## src/rtl/mc_pkg.sv

```systemverilog
// mc_pkg: shared constants and types for the multicycle MIPS control unit.
//   - opcode / funct field values decoded by the FSM and the ALU decoder
//   - ALU select codes, ALUOp codes, ALU B-source and PC-source encodings
//   - state_t: FSM state encoding 0..12 (BNEEX = 12 exists only for MC_BNE_EN)
//   - ctrl_t + state_ctrl(): Moore control word produced by each state
// Optional feature macro: MC_BNE_EN (adds the bne instruction via BNEEX).
package mc_pkg;

  localparam int OP_W = 6;

  // Opcodes (IR[31:26])
  localparam logic [OP_W-1:0] OP_RTYPE = 6'b000000;
  localparam logic [OP_W-1:0] OP_J     = 6'b000010;
  localparam logic [OP_W-1:0] OP_BEQ   = 6'b000100;
  localparam logic [OP_W-1:0] OP_BNE   = 6'b000101;
  localparam logic [OP_W-1:0] OP_ADDI  = 6'b001000;
  localparam logic [OP_W-1:0] OP_LW    = 6'b100011;
  localparam logic [OP_W-1:0] OP_SW    = 6'b101011;

  // R-type funct codes (IR[5:0])
  localparam logic [OP_W-1:0] FN_ADD = 6'b100000;
  localparam logic [OP_W-1:0] FN_SUB = 6'b100010;
  localparam logic [OP_W-1:0] FN_AND = 6'b100100;
  localparam logic [OP_W-1:0] FN_OR  = 6'b100101;
  localparam logic [OP_W-1:0] FN_SLT = 6'b101010;

  // ALU select
  localparam logic [2:0] ALU_AND = 3'b000;
  localparam logic [2:0] ALU_OR  = 3'b001;
  localparam logic [2:0] ALU_ADD = 3'b010;
  localparam logic [2:0] ALU_SUB = 3'b110;
  localparam logic [2:0] ALU_SLT = 3'b111;

  // ALUOp from the FSM to the ALU decoder
  localparam logic [1:0] ALUOP_ADD   = 2'b00;
  localparam logic [1:0] ALUOP_SUB   = 2'b01;
  localparam logic [1:0] ALUOP_FUNCT = 2'b10;

  // ALU B source
  localparam logic [1:0] SRCB_REG    = 2'b00;
  localparam logic [1:0] SRCB_FOUR   = 2'b01;
  localparam logic [1:0] SRCB_IMM    = 2'b10;
  localparam logic [1:0] SRCB_IMM_SH = 2'b11;

  // PC source
  localparam logic [1:0] PC_ALU    = 2'b00;
  localparam logic [1:0] PC_ALUOUT = 2'b01;
  localparam logic [1:0] PC_JUMP   = 2'b10;

  typedef enum logic [3:0] {
    S_FETCH   = 4'd0,
    S_DECODE  = 4'd1,
    S_MEMADR  = 4'd2,
    S_MEMRD   = 4'd3,
    S_MEMWB   = 4'd4,
    S_MEMWR   = 4'd5,
    S_RTYPEEX = 4'd6,
    S_RTYPEWB = 4'd7,
    S_BEQEX   = 4'd8,
    S_ADDIEX  = 4'd9,
    S_ADDIWB  = 4'd10,
    S_JEX     = 4'd11,
    S_BNEEX   = 4'd12
  } state_t;

  typedef struct packed {
    logic       iord;
    logic       memwrite;
    logic       irwrite;
    logic       regdst;
    logic       memtoreg;
    logic       regwrite;
    logic       alusrca;
    logic [1:0] alusrcb;
    logic [1:0] pcsrc;
    logic       pcwrite;
    logic       branch;
    logic       bne;      // branch taken on ~zero instead of zero
    logic [1:0] aluop;
  } ctrl_t;

  // Control word for a state; everything not listed stays 0.
  function automatic ctrl_t state_ctrl(state_t s);
    ctrl_t c;
    c = '0;
    case (s)
      S_FETCH: begin
        c.irwrite = 1'b1;
        c.alusrcb = SRCB_FOUR;
        c.pcsrc   = PC_ALU;
        c.pcwrite = 1'b1;
        c.aluop   = ALUOP_ADD;
      end
      S_DECODE: begin
        c.alusrcb = SRCB_IMM_SH;  // branch target precomputed into ALUOut
        c.aluop   = ALUOP_ADD;
      end
      S_MEMADR, S_ADDIEX: begin
        c.alusrca = 1'b1;
        c.alusrcb = SRCB_IMM;
        c.aluop   = ALUOP_ADD;
      end
      S_MEMRD: c.iord = 1'b1;
      S_MEMWR: begin
        c.iord     = 1'b1;
        c.memwrite = 1'b1;
      end
      S_MEMWB: begin
        c.regwrite = 1'b1;
        c.memtoreg = 1'b1;
      end
      S_RTYPEEX: begin
        c.alusrca = 1'b1;
        c.alusrcb = SRCB_REG;
        c.aluop   = ALUOP_FUNCT;
      end
      S_RTYPEWB: begin
        c.regdst   = 1'b1;
        c.regwrite = 1'b1;
      end
      S_ADDIWB: c.regwrite = 1'b1;
      S_BEQEX: begin
        c.alusrca = 1'b1;
        c.aluop   = ALUOP_SUB;
        c.pcsrc   = PC_ALUOUT;
        c.branch  = 1'b1;
      end
`ifdef MC_BNE_EN
      S_BNEEX: begin
        c.alusrca = 1'b1;
        c.aluop   = ALUOP_SUB;
        c.pcsrc   = PC_ALUOUT;
        c.branch  = 1'b1;
        c.bne     = 1'b1;
      end
`endif
      S_JEX: begin
        c.pcsrc   = PC_JUMP;
        c.pcwrite = 1'b1;
      end
      default: c = '0;
    endcase
    return c;
  endfunction

endpackage

```

## src/rtl/mc_control_alu_decoder.sv

```systemverilog
// alu_decoder: combinational mapping of ALUOp and funct to the ALU select.
//   aluop      in  2  00 add, 01 sub, 10 decode funct
//   funct      in  6  IR[5:0]
//   alucontrol out 3  ALU select
// Unknown funct (and the unused ALUOp 11) fall back to ADD.
module alu_decoder
  import mc_pkg::*;
(
  input  logic [1:0]      aluop,
  input  logic [OP_W-1:0] funct,
  output logic [2:0]      alucontrol
);

  always_comb begin
    alucontrol = ALU_ADD;
    case (aluop)
      ALUOP_ADD: alucontrol = ALU_ADD;
      ALUOP_SUB: alucontrol = ALU_SUB;
      ALUOP_FUNCT: begin
        case (funct)
          FN_ADD:  alucontrol = ALU_ADD;
          FN_SUB:  alucontrol = ALU_SUB;
          FN_AND:  alucontrol = ALU_AND;
          FN_OR:   alucontrol = ALU_OR;
          FN_SLT:  alucontrol = ALU_SLT;
          default: alucontrol = ALU_ADD;
        endcase
      end
      default: alucontrol = ALU_ADD;
    endcase
  end

endmodule

```

## src/rtl/mc_control.sv

```systemverilog
// mc_control: Moore control FSM for the Lab10 multicycle MIPS datapath.
// Ports:
//   clk, reset (sync, active-high -> FETCH)
//   op, funct  : IR[31:26], IR[5:0]
//   zero       : ALU zero flag, used combinationally for pcen
//   iord, memwrite, irwrite, regdst, memtoreg, regwrite, alusrca,
//   alusrcb[1:0], pcsrc[1:0] : registered Moore controls
//   pcen       : pcwrite | (branch & zero)  (inverted zero in BNEEX)
//   alucontrol : from alu_decoder; follows funct live while in RTYPEEX
//   state_o    : current state encoding (debug)
// Optional feature macro: MC_BNE_EN adds bne (op 000101) via state BNEEX.
// The control word is computed from the next state and registered alongside
// it, so every output flop always equals state_ctrl(state_q).
module mc_control
  import mc_pkg::*;
#(
  parameter int OPW = 6
) (
  input  logic           clk,
  input  logic           reset,
  input  logic [OPW-1:0] op,
  input  logic [OPW-1:0] funct,
  input  logic           zero,
  output logic           iord,
  output logic           memwrite,
  output logic           irwrite,
  output logic           regdst,
  output logic           memtoreg,
  output logic           regwrite,
  output logic           alusrca,
  output logic [1:0]     alusrcb,
  output logic [1:0]     pcsrc,
  output logic           pcen,
  output logic [2:0]     alucontrol,
  output logic [3:0]     state_o
);

  state_t state_q, state_d;
  ctrl_t  ctrl_q, ctrl_d;

  always_comb begin
    state_d = state_q;
    case (state_q)
      S_FETCH: state_d = S_DECODE;
      S_DECODE: begin
        case (op)
          OP_LW, OP_SW: state_d = S_MEMADR;
          OP_RTYPE:     state_d = S_RTYPEEX;
          OP_BEQ:       state_d = S_BEQEX;
          OP_ADDI:      state_d = S_ADDIEX;
          OP_J:         state_d = S_JEX;
`ifdef MC_BNE_EN
          OP_BNE:       state_d = S_BNEEX;
`endif
          default:      state_d = S_FETCH;  // illegal op: NOP
        endcase
      end
      S_MEMADR:  state_d = (op == OP_LW) ? S_MEMRD : S_MEMWR;
      S_MEMRD:   state_d = S_MEMWB;
      S_RTYPEEX: state_d = S_RTYPEWB;
      S_ADDIEX:  state_d = S_ADDIWB;
      // MEMWB, MEMWR, RTYPEWB, BEQEX, BNEEX, ADDIWB, JEX and any unused
      // encoding all return to FETCH.
      default:   state_d = S_FETCH;
    endcase
    ctrl_d = state_ctrl(state_d);
  end

  always_ff @(posedge clk) begin
    if (reset) begin
      state_q <= S_FETCH;
      ctrl_q  <= state_ctrl(S_FETCH);
    end else begin
      state_q <= state_d;
      ctrl_q  <= ctrl_d;
    end
  end

  alu_decoder u_alu_decoder (
    .aluop      (ctrl_q.aluop),
    .funct      (funct),
    .alucontrol (alucontrol)
  );

  assign iord     = ctrl_q.iord;
  assign memwrite = ctrl_q.memwrite;
  assign irwrite  = ctrl_q.irwrite;
  assign regdst   = ctrl_q.regdst;
  assign memtoreg = ctrl_q.memtoreg;
  assign regwrite = ctrl_q.regwrite;
  assign alusrca  = ctrl_q.alusrca;
  assign alusrcb  = ctrl_q.alusrcb;
  assign pcsrc    = ctrl_q.pcsrc;
  // bne flips the sense of zero; it is 0 for every other state.
  assign pcen     = ctrl_q.pcwrite | (ctrl_q.branch & (zero ^ ctrl_q.bne));
  assign state_o  = state_q;

endmodule

```

## config.mk

```make
export PLATFORM = asap7
export DESIGN_NAME = mc_control
export DESIGN_NICKNAME = d
export VERILOG_FILES = /design/src/rtl/mc_pkg.sv /design/src/rtl/mc_control_alu_decoder.sv /design/src/rtl/mc_control.sv
export SDC_FILE = /design/constraint.sdc
export NUM_CORES = 1
export LEC_CHECK = 0
export BUFFER_PORTS_ARGS = -buffer_cell BUFx2_ASAP7_75t_R
export CAP_MARGIN = 20
export CELL_PAD_IN_SITES_DETAIL_PLACEMENT = 1
export CELL_PAD_IN_SITES_GLOBAL_PLACEMENT = 2
export CORE_UTILIZATION = 33
export CORNER = TC
export CTS_CLUSTER_DIAMETER = 5
export DETAILED_ROUTE_END_ITERATION = 10
export PLACE_DENSITY = 0.92
export SETUP_SLACK_MARGIN = 30.0
export SYNTH_ARGS = -nofsm -noshare
export SYNTH_HDL_FRONTEND = slang
export SYNTH_HIERARCHICAL = 1
export SYNTH_MINIMUM_KEEP_SIZE = 0
export SYNTH_SLANG_ARGS = --single-unit
export TNS_END_PERCENT = 20
```

## constraint.sdc

```tcl
# times in ps, capacitances in fF
create_clock -name clk -period 340 [get_ports clk]
set_input_delay 51 -clock clk [delete_from_list [all_inputs] [get_ports clk]]
set_output_delay 51 -clock clk [all_outputs]
set_load 5 [all_outputs]
```

## asap7_excerpts/config.mk

```make
# Some lines of asap7/config.mk
# The design's config.mk overrides what is set with ?=.
export DONT_USE_CELLS          = *x1p*_ASAP7* *xp*_ASAP7*
export DONT_USE_CELLS          += SDF* ICG*
export IO_PLACER_H             ?= M4
export IO_PLACER_V             ?= M5
export PLACE_DENSITY ?= 0.60
export MIN_ROUTING_LAYER       ?= M2
export MIN_CLK_ROUTING_LAYER   ?= M4
export MAX_ROUTING_LAYER       ?= M7
```

## asap7_excerpts/tech.lef

```lef
# Some lines of asap7/lef/asap7_tech_1x_201209.lef
LAYER M1
  TYPE ROUTING ;
  DIRECTION VERTICAL ;
  PITCH 0.036 ;
  WIDTH 0.018 ;
END M1
LAYER M2
  TYPE ROUTING ;
  DIRECTION HORIZONTAL ;
  WIDTH 0.018 ;
  PITCH 0.045 0.036 ;
END M2
LAYER M3
  TYPE ROUTING ;
  DIRECTION VERTICAL ;
  PITCH 0.036 ;
  WIDTH 0.018 ;
END M3
LAYER M4
  TYPE ROUTING ;
  DIRECTION HORIZONTAL ;
  PITCH 0.048 ;
  WIDTH 0.024 ;
END M4
LAYER M5
  TYPE ROUTING ;
  DIRECTION VERTICAL ;
  PITCH 0.048 ;
  WIDTH 0.024 ;
END M5
LAYER M6
  TYPE ROUTING ;
  DIRECTION HORIZONTAL ;
  PITCH 0.064 ;
  WIDTH 0.032 ;
END M6
LAYER M7
  TYPE ROUTING ;
  DIRECTION VERTICAL ;
  PITCH 0.064 ;
  WIDTH 0.032 ;
  TYPE ROUTING ;
  DIRECTION VERTICAL ;
END M7
# Some lines of asap7/lef/asap7sc7p5t_28_R_1x_220121a.lef
SITE asap7sc7p5t
  CLASS CORE ;
  SIZE 0.054 BY 0.270 ;
END asap7sc7p5t
```

## asap7_excerpts/setRC.tcl

```tcl
# Some lines of asap7/setRC.tcl
# kohm/um and fF/um, for estimates until the routed wires are extracted.
set_layer_rc -layer M2 -resistance 4.62311E-02 -capacitance 1.84542E-01
set_layer_rc -layer M3 -resistance 3.63251E-02 -capacitance 1.53955E-01
set_layer_rc -layer M4 -resistance 2.03083E-02 -capacitance 1.89434E-01
set_layer_rc -layer M5 -resistance 1.93005E-02 -capacitance 1.71593E-01
set_layer_rc -layer M6 -resistance 1.18619E-02 -capacitance 1.76146E-01
set_layer_rc -layer M7 -resistance 1.25311E-02 -capacitance 1.47030E-01
set_wire_rc -signal -resistance 3.23151E-02 -capacitance 1.73323E-01
set_wire_rc -clock -resistance 5.13971E-02 -capacitance 1.44549E-01
```

## asap7_excerpts/cells.lib

```liberty
/* Excerpt of the cell library that the flow read, with its values unchanged. It holds, for a
   selection of cell families, the type with the most instances after synthesis of the first run.
   Some cells of the worst setup path after layout of the first run are included. Some of that
   path's arcs have their delay table, with only the index points near the path's slews and loads.
   Of an arc's conditions, only those that set its delay on the path are kept. Units and nominal
   conditions, the same in each file, are given once. Other cells, attributes and tables are
   omitted. */
/* asap7/lib/NLDM/asap7sc7p5t_AO_RVT_TT_nldm_211120.lib.gz */
library (asap7sc7p5t_AO_RVT_TT_nldm_211120) {
  delay_model : table_lookup;
  capacitive_load_unit (1,ff);
  leakage_power_unit : "1pW";
  time_unit : "1ps";
  voltage_unit : "1V";
  nom_temperature : 25;
  nom_voltage : 0.7;
  operating_conditions (PVT_0P7V_25C) {
    process : 1;
    temperature : 25;
    voltage : 0.7;
  }
  lu_table_template (delay_template_7x7_x1) {
    variable_1 : input_net_transition;
    variable_2 : total_output_net_capacitance;
  }
  cell (AO221x1_ASAP7_75t_R) {
    area : 0.1458;
    pin (Y) {
      direction : output;
      function : "(A1 * A2) + (B1 * B2) + (C)";
      timing () {
        related_pin : "A2";
        timing_sense : positive_unate;
        timing_type : combinational;
        when : "(A1 * !B1 * !B2 * !C)";
        cell_rise (delay_template_7x7_x1) {
          index_1 ("20, 40");
          index_2 ("1.44, 2.88, 5.76");
          values ( \
            "33.2255, 39.6564, 51.4823", \
            "37.7603, 44.2008, 56.0471" \
          );
        }
      }
    }
    pin (A1) {
      direction : input;
      capacitance : 0.47191;
    }
    pin (A2) {
      direction : input;
      capacitance : 0.437606;
    }
    pin (B1) {
      direction : input;
      capacitance : 0.517836;
    }
    pin (B2) {
      direction : input;
      capacitance : 0.484954;
    }
    pin (C) {
      direction : input;
      capacitance : 0.481658;
    }
  }
}
/* asap7/lib/NLDM/asap7sc7p5t_INVBUF_RVT_TT_nldm_220122.lib.gz */
library (asap7sc7p5t_INVBUF_RVT_TT_nldm_211120) {
  lu_table_template (delay_template_7x7_x1) {
    variable_1 : input_net_transition;
    variable_2 : total_output_net_capacitance;
  }
  cell (BUFx3_ASAP7_75t_R) {
    area : 0.08748;
    pin (Y) {
      direction : output;
      function : "A";
      timing () {
        related_pin : "A";
        timing_sense : positive_unate;
        timing_type : combinational;
        cell_rise (delay_template_7x7_x1) {
          index_1 ("20, 40");
          index_2 ("5.76, 11.52");
          values ( \
            "26.961, 34.7612", \
            "32.3295, 40.228" \
          );
        }
      }
    }
    pin (A) {
      direction : input;
      capacitance : 0.62959;
    }
  }
  cell (INVx1_ASAP7_75t_R) {
    area : 0.04374;
    leakage_power () {
      value : 51.1588;
    }
    pin (Y) {
      direction : output;
      function : "!A";
    }
    pin (A) {
      direction : input;
      capacitance : 0.619928;
    }
  }
}
/* asap7/lib/NLDM/asap7sc7p5t_OA_RVT_TT_nldm_211120.lib.gz */
library (asap7sc7p5t_OA_RVT_TT_nldm_211120) {
  lu_table_template (delay_template_7x7_x1) {
    variable_1 : input_net_transition;
    variable_2 : total_output_net_capacitance;
  }
  cell (OA21x2_ASAP7_75t_R) {
    area : 0.10206;
    pin (Y) {
      direction : output;
      function : "(A1 * B) + (A2 * B)";
      timing () {
        related_pin : "A2";
        timing_sense : positive_unate;
        timing_type : combinational;
        cell_fall (delay_template_7x7_x1) {
          index_1 ("10, 20, 40");
          index_2 ("1.44, 2.88, 5.76");
          values ( \
            "25.1128, 28.5773, 34.3032", \
            "28.2634, 31.7266, 37.4671", \
            "34.282, 37.7652, 43.53" \
          );
        }
      }
    }
    pin (A1) {
      direction : input;
      capacitance : 0.554684;
    }
    pin (A2) {
      direction : input;
      capacitance : 0.584891;
    }
    pin (B) {
      direction : input;
      capacitance : 0.572654;
    }
  }
}
/* asap7/lib/NLDM/asap7sc7p5t_SEQ_RVT_TT_nldm_220123.lib */
library (asap7sc7p5t_SEQ_RVT_TT_nldm_220123) {
  lu_table_template (delay_template_7x7) {
    variable_1 : input_net_transition;
    variable_2 : total_output_net_capacitance;
  }
  cell (DFFHQNx1_ASAP7_75t_R) {
    area : 0.2916;
    leakage_power () {
      value : 229.737;
    }
    pin (QN) {
      direction : output;
      function : "IQN";
      timing () {
        related_pin : "CLK";
        timing_sense : non_unate;
        timing_type : rising_edge;
        cell_rise (delay_template_7x7) {
          index_1 ("10, 20, 40");
          index_2 ("5.76, 11.52");
          values ( \
            "74.7336, 98.3684", \
            "77.9935, 101.628", \
            "83.3979, 107.046" \
          );
        }
      }
    }
    pin (CLK) {
      direction : input;
      capacitance : 0.474736;
    }
    pin (D) {
      direction : input;
      capacitance : 0.558822;
    }
    ff (IQN,IQNN) {
      clocked_on : "CLK";
      next_state : "!D";
    }
  }
}
/* asap7/lib/NLDM/asap7sc7p5t_SIMPLE_RVT_TT_nldm_211120.lib.gz */
library (asap7sc7p5t_SIMPLE_RVT_TT_nldm_211120) {
  lu_table_template (delay_template_7x7_x1) {
    variable_1 : input_net_transition;
    variable_2 : total_output_net_capacitance;
  }
  cell (AND2x2_ASAP7_75t_R) {
    area : 0.08748;
    leakage_power () {
      value : 149.786;
    }
    pin (Y) {
      direction : output;
      function : "(A * B)";
    }
    pin (A) {
      direction : input;
      capacitance : 0.483326;
    }
    pin (B) {
      direction : input;
      capacitance : 0.526322;
    }
  }
  cell (AND4x1_ASAP7_75t_R) {
    area : 0.10206;
    pin (Y) {
      direction : output;
      function : "(A * B * C * D)";
      timing () {
        related_pin : "C";
        timing_sense : positive_unate;
        timing_type : combinational;
        cell_rise (delay_template_7x7_x1) {
          index_1 ("80, 160, 320");
          index_2 ("0.72, 1.44");
          values ( \
            "40.4174, 44.717", \
            "48.2409, 52.7504", \
            "58.9637, 63.9087" \
          );
        }
      }
    }
    pin (A) {
      direction : input;
      capacitance : 0.59462;
    }
    pin (B) {
      direction : input;
      capacitance : 0.552521;
    }
    pin (C) {
      direction : input;
      capacitance : 0.549304;
    }
    pin (D) {
      direction : input;
      capacitance : 0.567779;
    }
  }
  cell (NOR3x1_ASAP7_75t_R) {
    area : 0.16038;
    pin (Y) {
      direction : output;
      function : "(!A * !B * !C)";
      timing () {
        related_pin : "A";
        timing_sense : negative_unate;
        timing_type : combinational;
        cell_fall (delay_template_7x7_x1) {
          index_1 ("20, 40, 80");
          index_2 ("0.72, 1.44");
          values ( \
            "13.0715, 16.1143", \
            "17.0193, 21.0426", \
            "22.5826, 27.9896" \
          );
        }
      }
    }
    pin (A) {
      direction : input;
      capacitance : 1.31584;
    }
    pin (B) {
      direction : input;
      capacitance : 1.27821;
    }
    pin (C) {
      direction : input;
      capacitance : 1.2352;
    }
  }
  cell (OR3x2_ASAP7_75t_R) {
    area : 0.10206;
    pin (Y) {
      direction : output;
      function : "(A) + (B) + (C)";
      timing () {
        related_pin : "C";
        timing_sense : positive_unate;
        timing_type : combinational;
        cell_fall (delay_template_7x7_x1) {
          index_1 ("10, 20, 40");
          index_2 ("1.44, 2.88");
          values ( \
            "36.1763, 40.3225", \
            "38.1917, 42.3487", \
            "42.0813, 46.2295" \
          );
        }
      }
    }
    pin (A) {
      direction : input;
      capacitance : 0.59146;
    }
    pin (B) {
      direction : input;
      capacitance : 0.551112;
    }
    pin (C) {
      direction : input;
      capacitance : 0.58047;
    }
  }
}
```

# The excerpt's cells in the synthesized netlist of the first run
# lib_cell n total_area_um2
set synth_cell_usage {}
lappend synth_cell_usage {INVx1 23 1.006}
lappend synth_cell_usage {DFFHQNx1 19 5.540}
lappend synth_cell_usage {AND2x2 8 0.700}
lappend synth_cell_usage {OA21x2 7 0.714}
lappend synth_cell_usage {AND4x1 6 0.612}
lappend synth_cell_usage {NOR3x1 4 0.642}
lappend synth_cell_usage {OR3x2 2 0.204}
lappend synth_cell_usage {AO221x1 1 0.146}
lappend synth_cell_usage {{types not in the excerpt (27)} 64 6.940}
lappend synth_cell_usage {total 134 16.505}

# Slew, load and delay along the final worst setup path of the first run
# Extracted parasitics: loads include the wires, and delays are computed at the effective capacitance, not at the whole load.
dict set report layout_path_start {
  kind {reg2reg}
  launch_clk_at_ps 45.9
}
# lib_cell arc edge_in_out wire_delay_in_ps input_transition_ps load_fF arc_delay_ps
set layout_arcs {}
lappend layout_arcs {DFFHQNx1 CLK->QN rise->rise 0.0 33.6 10.42 100.5}
lappend layout_arcs {AND4x1 C->Y rise->rise 0.5 104.2 1.44 47.1}
lappend layout_arcs {AO221x1 A2->Y rise->rise 0.1 22.3 1.86 35.6}
lappend layout_arcs {BUFx3 A->Y rise->rise 0.1 23.3 6.32 28.3}
lappend layout_arcs {NOR3x1 A->Y rise->fall 0.5 23.5 0.64 13.4}
lappend layout_arcs {OA21x2 A2->Y fall->fall 0.0 19.4 1.25 27.6}
lappend layout_arcs {OR3x2 C->Y fall->fall 0.1 10.5 0.61 33.9}
dict set report layout_capture {
  arrival_time_ps 333.6
  required_ps 385.0
  setup_slack_ps 51.3
}

==> results of run 1 <==
-- sequential cells by signal, indices dropped and copies added (netlist names) --
name      flops
regwrite      1
memtoreg      1
alusrcb       2
memwrite      1
alusrca       1
irwrite       1
iord          1
pcsrc         2
state_o       4
ctrl_q        4
regdst        1
-- final timing paths --
kind              startpoint        to  slack, ps  cells past startpoint
setup / recovery  state_o[2]   alusrca         51                      6
hold / removal         reset  regwrite         20                      2
hold reg to reg   state_o[0]  memtoreg         86                      2
setup reg to reg  state_o[2]   alusrca         51                      6
-- cells in the final DEF (no fill, tap or decap), drive strengths merged --
master,instances
OA21,7
XNOR2,1
NAND3,1
NAND2,7
AND5,1
OAI21,3
XOR2,1
AND4,7
AO221,2
DFFHQN,19
OR5,1
NOR3,4
OR3,9
NOR2,7
AO21,5
INV,28
AOI21,2
OR2,1
BUF,38
AO32,1
AOI221,1
AND3,5
AND2,9
OR4,1
-- cells by family after synthesis --
kind of cell,after synthesis,share of synthesized area
AOI/OAI and AO/OA,21,0.145
xor gates and xnor gates,2,0.0212
buffers and inverters,39,0.170
DFF,19,0.336
and+or+nand+nor,53,0.328
-- final cells by class --
cell class / count / area (µm²) / area share
multi-input cells: 76 / 8.15 / 0.417
flip-flops and latches: 19 / 5.54 / 0.284
repair buffers: 34 / 2.49 / 0.128
inverters: 28 / 1.46 / 0.0747
well taps: 50 / 1.46 / 0.0747
clock buffers: 4 / 0.423 / 0.0217
-- critical path: cells and delay by family, from the launching register on --
kind	cells	cell delay, ps
AOI/OAI and AO/OA	2	63
buffers and inverters	1	28
and+or+nand+nor	3	94
DFF	1	101
-- stage by stage --
step           setup WS (ps)  power (mW)  instances  instance area (µm²)
2_1_floorplan           61.3      0.0900        134                 16.5
3_3_place_gp            60.3      0.0950        207                 19.1
3_5_place_dp            56.1      0.0956        207                 19.1
4_1_cts                 53.4       0.135        211                 19.5
5_1_grt                 46.3       0.138        211                 19.5
6_report                51.3       0.135        211                 19.5
-- power breakdown --
group	internal, mW	total (mW)	switching, mW
clock network	0.0214	0.0420	0.0206
logic	0.0101	0.0237	0.0136
registers	0.0674	0.0688	0.00137
total	0.0989	0.135	0.0356
-- routing by layer --
metal  up-vias  GRT usage
M1         483          -
M2         586     0.0969
M3          54      0.103
M4          21     0.0160
M5           0     0.0216
M6           0          0
M7           -          0
==> metrics, run 1 <==
status finished, final reports clean; Port Buffers 33; vias in the first global route 1,165; Die Span Y 9.07 µm; M4 wire length 24 µm; TritonCTS Buffers 3; top post-synthesis cells by count INVx1 (23), DFFHQNx1 (19), AND2x2 (8); CTS tree built; starting density of the core 0.348; fraction of registers with async set/reset 0; # clock sinks 19; syn_nets 149; sequential area share after synthesis 0.336; GRT Resource Usage Total 0.0491; ys flop type DFFHQNx1; worst-skew pair later-pin latency 46 ps; level count of the clock H-tree 1; unrepaired setup endpoints after global routing no; maximum resistive drop on vdd about 0.0022 V; crit start category flop; Avg WL per Cell 1.50 µm; critical-path cell list AND4x1 > AO221x1 > BUFx3 > NOR3x1 > OA21x2 > OR3x2; clk_skew 4.03 ps; hold-fix buffers at CTS 0; Syn Area/Cell around 0.12 µm²; Hold Violations, Final 0; area delta synth->final 18.3%; Slew headroom 0.674; top sig layer M5; top post-synthesis cells by area DFFHQNx1 (34%), INVx1 (6.1%), BUFx6f (4.4%), OA21x2 (4.3%), AND2x2 (4.2%); PostCTS Resize Cnt 0; Worst setup EP type flop; WP data required 385 ps; Post-Route WL 317 µm; DRT M2 WL approximately 120 µm; Post-Syn Instances 134; Leak 17.6 nW; worst hold path type input port to flop; # diodes 0; worst-path maximum fanout 8; final hold slack slightly below 20 ps; 1st-iter DRT viols 13; first-pass GRT wire length ~510 µm; largest net degree at the start of global routing 12; Top Ports 34; Pwr Density 6890 nW/µm²; M3 Routed Length 155 µm; Final ANT Viol Nets 0; Clock Path Buffers 2; Setup TNS 0 ps; DP HPWL about 270 µm; Die ar. about 80 µm²; Final setup viols 0; Clock Root Buffer BUFx2; top cell type's share of synthesized area 0.336; highest clock rate between 3 and 4 GHz; synthesized area 16.5 µm²; clk slew on worst S/H paths 34 ps; final RePlAce weighted congestion 0.506; worst stage delay on the critical path between 100 and 150 ps; grt ovf 0; most frequent cell after synthesis INVx1; Tcrit/Tclk final 0.849; postcts setup bufs 0; Distinct cells, synth 35; final net count 177; core area 47.4 µm²; number of fill cells 328; FF+latch count, synth 19; Setup Crit Path Kind flop to flop; Synthesis Warnings 33; critical path arrival 334 ps; number of max-cap violations 0; Synth area leader DFFHQNx1; CP max stage cell DFFHQNx1; Remaining DRCs 0; Site Rows 25; die width 9.07 µm; pins over their slew limit 0; share of layout cells above drive strength 1 0.416; Final Core Density 0.412; router iterations before antenna repair 2; Slew @ Worst Pin 104 ps; final worst path period need roughly 290 ps; DR vias 1,144; vias per std cell roughly 5.4
Power figures use the tool's default switching activity.
==> run 2, diff against run 1 <==
ABC_AREA = 1   (was unset)
clock period = 290 ps   (was 340 ps; I/O delays follow)
==> metrics, run 2 <==
ys flop type DFFHQNx1; dpl ws 28.5 ps; top post-synthesis cells by area DFFHQNx1 (30%), NOR2x1 (8.6%), NAND3x1 (7.9%), NAND2x1 (7.7%), INVx1 (7.2%); Worst R2R Setup Slack 38 ps; status finished, final reports clean; Die Span Y 9.44 µm; Final ANT Viol Nets 0; Slew @ Worst Pin around 50 ps; router iterations before antenna repair 2; Port Buffers 33; syn_nets 173; final RePlAce weighted congestion 0.489; Clk pwr share 0.234; area delta synth->final 22.5%; Clock Path Buffers 2; pins over their slew limit 0; Clock Root Buffer BUFx2; top post-synthesis cells by count INVx1 (30), DFFHQNx1 (19), NOR2x1 (18), NAND2x1 (16), AND2x2 (11); CTS tree built; Compound-Gate Fraction of Synth Area 0.131; Setup Crit Path Kind flop to flop; r2r startpoint state_o[0]; reg2reg end alusrca; fraction of registers with async set/reset 0; Int Pwr roughly 0.11 mW; Slew headroom 0.845; final worst path period need 252 ps; register area 5.55 µm²; main combinational cell family by area after synthesis simple AND/OR/NAND/NOR gates; grt ovf 0; clk slew on worst S/H paths ~30 ps; most frequent cell after synthesis INVx1; post-route setup slack about 38 ps; FF+latch count, synth 19; DP HPWL 265 µm; Hold Violations, Final 0; Leak between 15 and 20 nW; worst-skew pair later-pin latency between 40 and 50 ps; share of layout cells above drive strength 1 0.383; largest net degree at the start of global routing 11; Final Core Density 0.415; top cell type's share of synthesized area 0.303; M4 wire length 21 µm; hold depth 2; hold-fix buffers at CTS 0; worst hold path type input port to flop; Post-Syn Instances 158; Placed Cells 239; Synth area leader DFFHQNx1; Worst setup EP type flop; worst-path maximum fanout 3; commonest non-fill, non-tap cell in the layout BUFx2; sw frac 0.304; vias per std cell 4.84; min-delay src reset; logic gate share of total power 0.240; Synthesis Warnings 33; final hold slack 24.4 ps; M3 Routed Length roughly 150 µm; Distinct cells, synth 21; synthesized area 18.3 µm²; Remaining DRCs 0; starting density of the core 0.339; crit start category flop; vias in the first global route 1,215; R2R cell count 10; core area 53.9 µm²; critical path arrival 284 ps; level count of the clock H-tree 1; 1st-iter DRT viols 16; post-synthesis adder-cell area fraction 0; Syn Area/Cell around 0.12 µm²; final net count 209; # diodes 0; highest clock rate 3.97 GHz; GRT Resource Usage Total 0.0433; number of max-cap violations 0; Hold Path Sink state_o[1]; simple-gate portion of the synthesized area 0.426; WP data required 322 ps; Tcrit/Tclk final 0.870; Setup TNS 0 ps; die width 9.44 µm; sequential fraction of design power 0.526; unrepaired setup endpoints after global routing yes; DRT M2 WL around 120 µm; maximum resistive drop on vdd 0.00125 V; Die ar. between 80 and 90 µm²; Top Ports 34; TritonCTS Buffers 3; Post-Route WL 298 µm; first-pass GRT wire length around 500 µm; Finished Layout Cells about 250; XOR/XNOR share of the synthesized area 0; multi-input gate area in the final layout 10.2 µm²; sequential area share after synthesis 0.303; Avg WL per Cell 1.21 µm; Psw 0.0470 mW; Pwr Density 6890 nW/µm²; number of fill cells 382; clk_skew 3.75 ps; DR vias about 1.2k; Final setup viols 0; Site Rows 27; # clock sinks 19; most frequent cells in the layout BUFx2 (37), INVx1 (30), DFFHQNx1 (18)
==> run 2: cell types whose count changed in the layout (fill, tap and decap cells not counted), sizes merged, moves of 6 or more <==
| cell | change |
|---|---|
| AND4 | -7 |
| AOI21 | +8 |
| INV | +9 |
| NAND2 | +9 |
| NAND3 | +8 |
| NOR2 | +19 |
| OA21 | -6 |
==> run 2: power by group through the flow <==
stage	Clock, mW	Sequential [mW]	Combinational, mW
2_1_floorplan	0	0.0846	0.0269
3_3_place_gp	0	0.0845	0.0350
3_5_place_dp	0	0.0845	0.0353
4_1_cts	0.0369	0.0811	0.0354
5_1_grt	0.0389	0.0812	0.0387
6_report	0.0362	0.0811	0.0370
==> run 2: cell type report <==
class | instances | area share
Multi-Input combinational cell | 94 | 0.457
Timing Repair Buffer | 39 | 0.133
Inverter | 37 | 0.0781
Sequential cell | 19 | 0.248
Clock buffer | 4 | 0.0130
Tap cell | 54 | 0.0703
==> run 2: cells by family (layout without fill, tap and decap cells) <==
group	Yosys count	after routing
buffers and inverters	45	80
AOI/OAI and AO/OA	21	21
and+or+nand+nor	73	73
DFF	19	19
==> run 2: repair_timing <==
action | CTS | global route
setup endpoints to repair | 1 | 8
pin swaps | 1 | 5
setup buffers | 1 | 3
gates cloned | 0 | 0
resized for setup | 0 | 2
==> run 2: worst max-delay path, stage by stage (launching register included) <==
cell and delay, ps:
DFFHQNx1 68, NAND2x1 21, NOR2x1 23, INVx2 11
AND2x2 21, INVx2 8, OAI21x1 19, BUFx6f 25
AOI21x1 12, NAND2x1 16, OAI21x1 14
==> run 2: metrics by stage <==
stage / cell area, µm² / total power [mW]
final: 22.4 / 0.154
after CTS: 22.0 / 0.153
after detailed placement: 21.6 / 0.120
after global routing: 22.4 / 0.159
after global placement: 21.6 / 0.119
after floorplan: 18.3 / 0.111
==> run 2: metal layers <==
| layer | up-vias | share of wire | GRT usage |
|---|---|---|---|
| M7 | - | 0 | 0 |
| M4 | 14 | 0.070 | 0.0116 |
| M1 | 538 | - | - |
| M2 | 603 | 0.39 | 0.0826 |
| M5 | 0 | 0.037 | 0.0198 |
| M3 | 40 | 0.50 | 0.0952 |
| M6 | 0 | 0 | 0 |
==> run 2: worst max-delay path by stage <==
stage                     startpoint        end  slack (ps)  cells past startpoint
final                     state_o[0]    alusrca          38                     10
after detailed placement       op[0]  ctrl_q[4]          28                      9
after global routing      state_o[0]    alusrca          25                     10
after CTS                 state_o[0]  ctrl_q[4]          30                     10
after global placement         op[0]  ctrl_q[4]          32                      9
after floorplan           state_o[0]    alusrca          30                      9
==> run 3, diff against run 2 <==
CTS_BUF_LIST = BUFx16f_ASAP7_75t_R   (was unset)
==> metrics, run 3 (same netlist as run 2, synthesis figures left out) <==
TritonCTS Buffers 3; grt ovf 0; Avg WL per Cell 1.23 µm; Final setup viols 0; min-delay src reset; CP max stage cell DFFHQNx1; largest net degree at the start of global routing 11; Hold Violations, Final 0; critical path launch point state_o[0]; Pwr Density 9630 nW/µm²; 1st-iter DRT viols 11; worst-path maximum fanout 5; Post-Route WL 299 µm; Slew headroom 0.813; worst hold path type input port to flop; crit start category flop; Final ANT Viol Nets 0; r2r startpoint state_o[0]; PostCTS Resize Cnt 0; Clock Root Buffer BUFx16f; vias per std cell 4.81; critical path arrival 280 ps; Clock Path Buffers 2; DP HPWL 265 µm; core area 53.9 µm²; number of fill cells 382; status finished, final reports clean; # clock sinks 19; number of max-cap violations 0; area delta synth->final 24.2%; Slew @ Worst Pin 59.8 ps; Post-DP Area 21.6 µm²; Die Span Y 9.44 µm; fin area 22.7 µm²; most frequent cells in the layout BUFx2 (33), INVx1 (31), DFFHQNx1 (19); # diodes 0; critical-path cell list NAND2x1 > NOR2x1 > INVx2 > AND2x2 > INVx2 > OAI21x1 > INVx3 > NOR2x2 > AOI21x1 > NAND2x1; Site Rows 27; pins over their slew limit 0; Port Buffers 33; share of layout cells above drive strength 1 0.358; clk slew on worst S/H paths between 9 and 10 ps; WP data required 313 ps; Worst setup EP type flop; Remaining DRCs 0; Die ar. 89.2 µm²; unrepaired setup endpoints after global routing yes; Setup Crit Path Kind flop to flop; die width 9.44 µm; level count of the clock H-tree 1; final worst path period need 257 ps; worst stage delay on the critical path 62 ps; maximum resistive drop on vdd 0.00241 V; final RePlAce weighted congestion 0.489; Top Ports 34; starting density of the core 0.339; router iterations before antenna repair 2; final net count 206; GRT Resource Usage Total 0.0434; Buf/Inv on CP 3; Setup TNS 0 ps; cell family with most CP delay simple AND/OR/NAND/NOR gates; clk_skew 1.87 ps; highest clock rate just under 4 GHz; worst-skew pair later-pin latency about 36 ps; CTS tree built; vias in the first global route between 1k and 1.5k; Leak slightly above 20 nW; DR vias 1,173; commonest non-fill, non-tap cell in the layout BUFx2; first-pass GRT wire length between 400 and 500 µm; Tcrit/Tclk final 0.888
-- run 3: per-stage QoR --
stage               instances  utilization  worst slack (ps)  hold WS [ps]  power, mW
finish                    244        0.421              32.5          39.9      0.219
global route              244        0.421              20.4          40.7      0.223
CTS                       243        0.420              33.5          40.0      0.220
detailed placement        239        0.401              28.5          78.9      0.120
global placement          239        0.401              32.4          78.5      0.119
floorplan                 158            -              30.3          67.4      0.111
-- run 3: final timing paths --
kind,endpoint,slack (ps),cells past startpoint
setup / recovery,ctrl_q[4],33,10
hold / removal,state_o[1],40,2
setup reg to reg,ctrl_q[4],33,10
hold reg to reg,iord,89,2
-- run 3: where the power goes --
part	switching (mW)	internal [mW]
Clock	0.0286	0.0722
Combinational	0.0232	0.0119
Sequential	0.00126	0.0816
-- run 3: area by class of cell --
cell class | count | area, µm² | area share
Multi-Input combinational cell | 94 | 10.2 | 0.448
Inverter | 37 | 1.75 | 0.0770
Clock inverter | 1 | 0.0437 | 0.00193
Clock buffer | 3 | 0.962 | 0.0424
Tap cell | 54 | 1.57 | 0.0693
Timing Repair Buffer | 36 | 2.67 | 0.117
Sequential cell | 19 | 5.54 | 0.244
-- run 3: per-layer routing --
layer  part of all wire  wire (µm)  GRT usage  vias to the layer above
M1                    -          -          -                      532
M2                 0.39        116     0.0814                      587
M3                 0.50        149     0.0966                       38
M4                0.070         21     0.0116                       14
M5                0.040         12     0.0198                        2
M6                    0          0          0                        0
M7                    0          0          0                        -
-- run 3: timing repair --
action	in CTS	in global routing
endpoints found under the setup margin	0	5
hold buffers	0	0
setup buffers	0	1
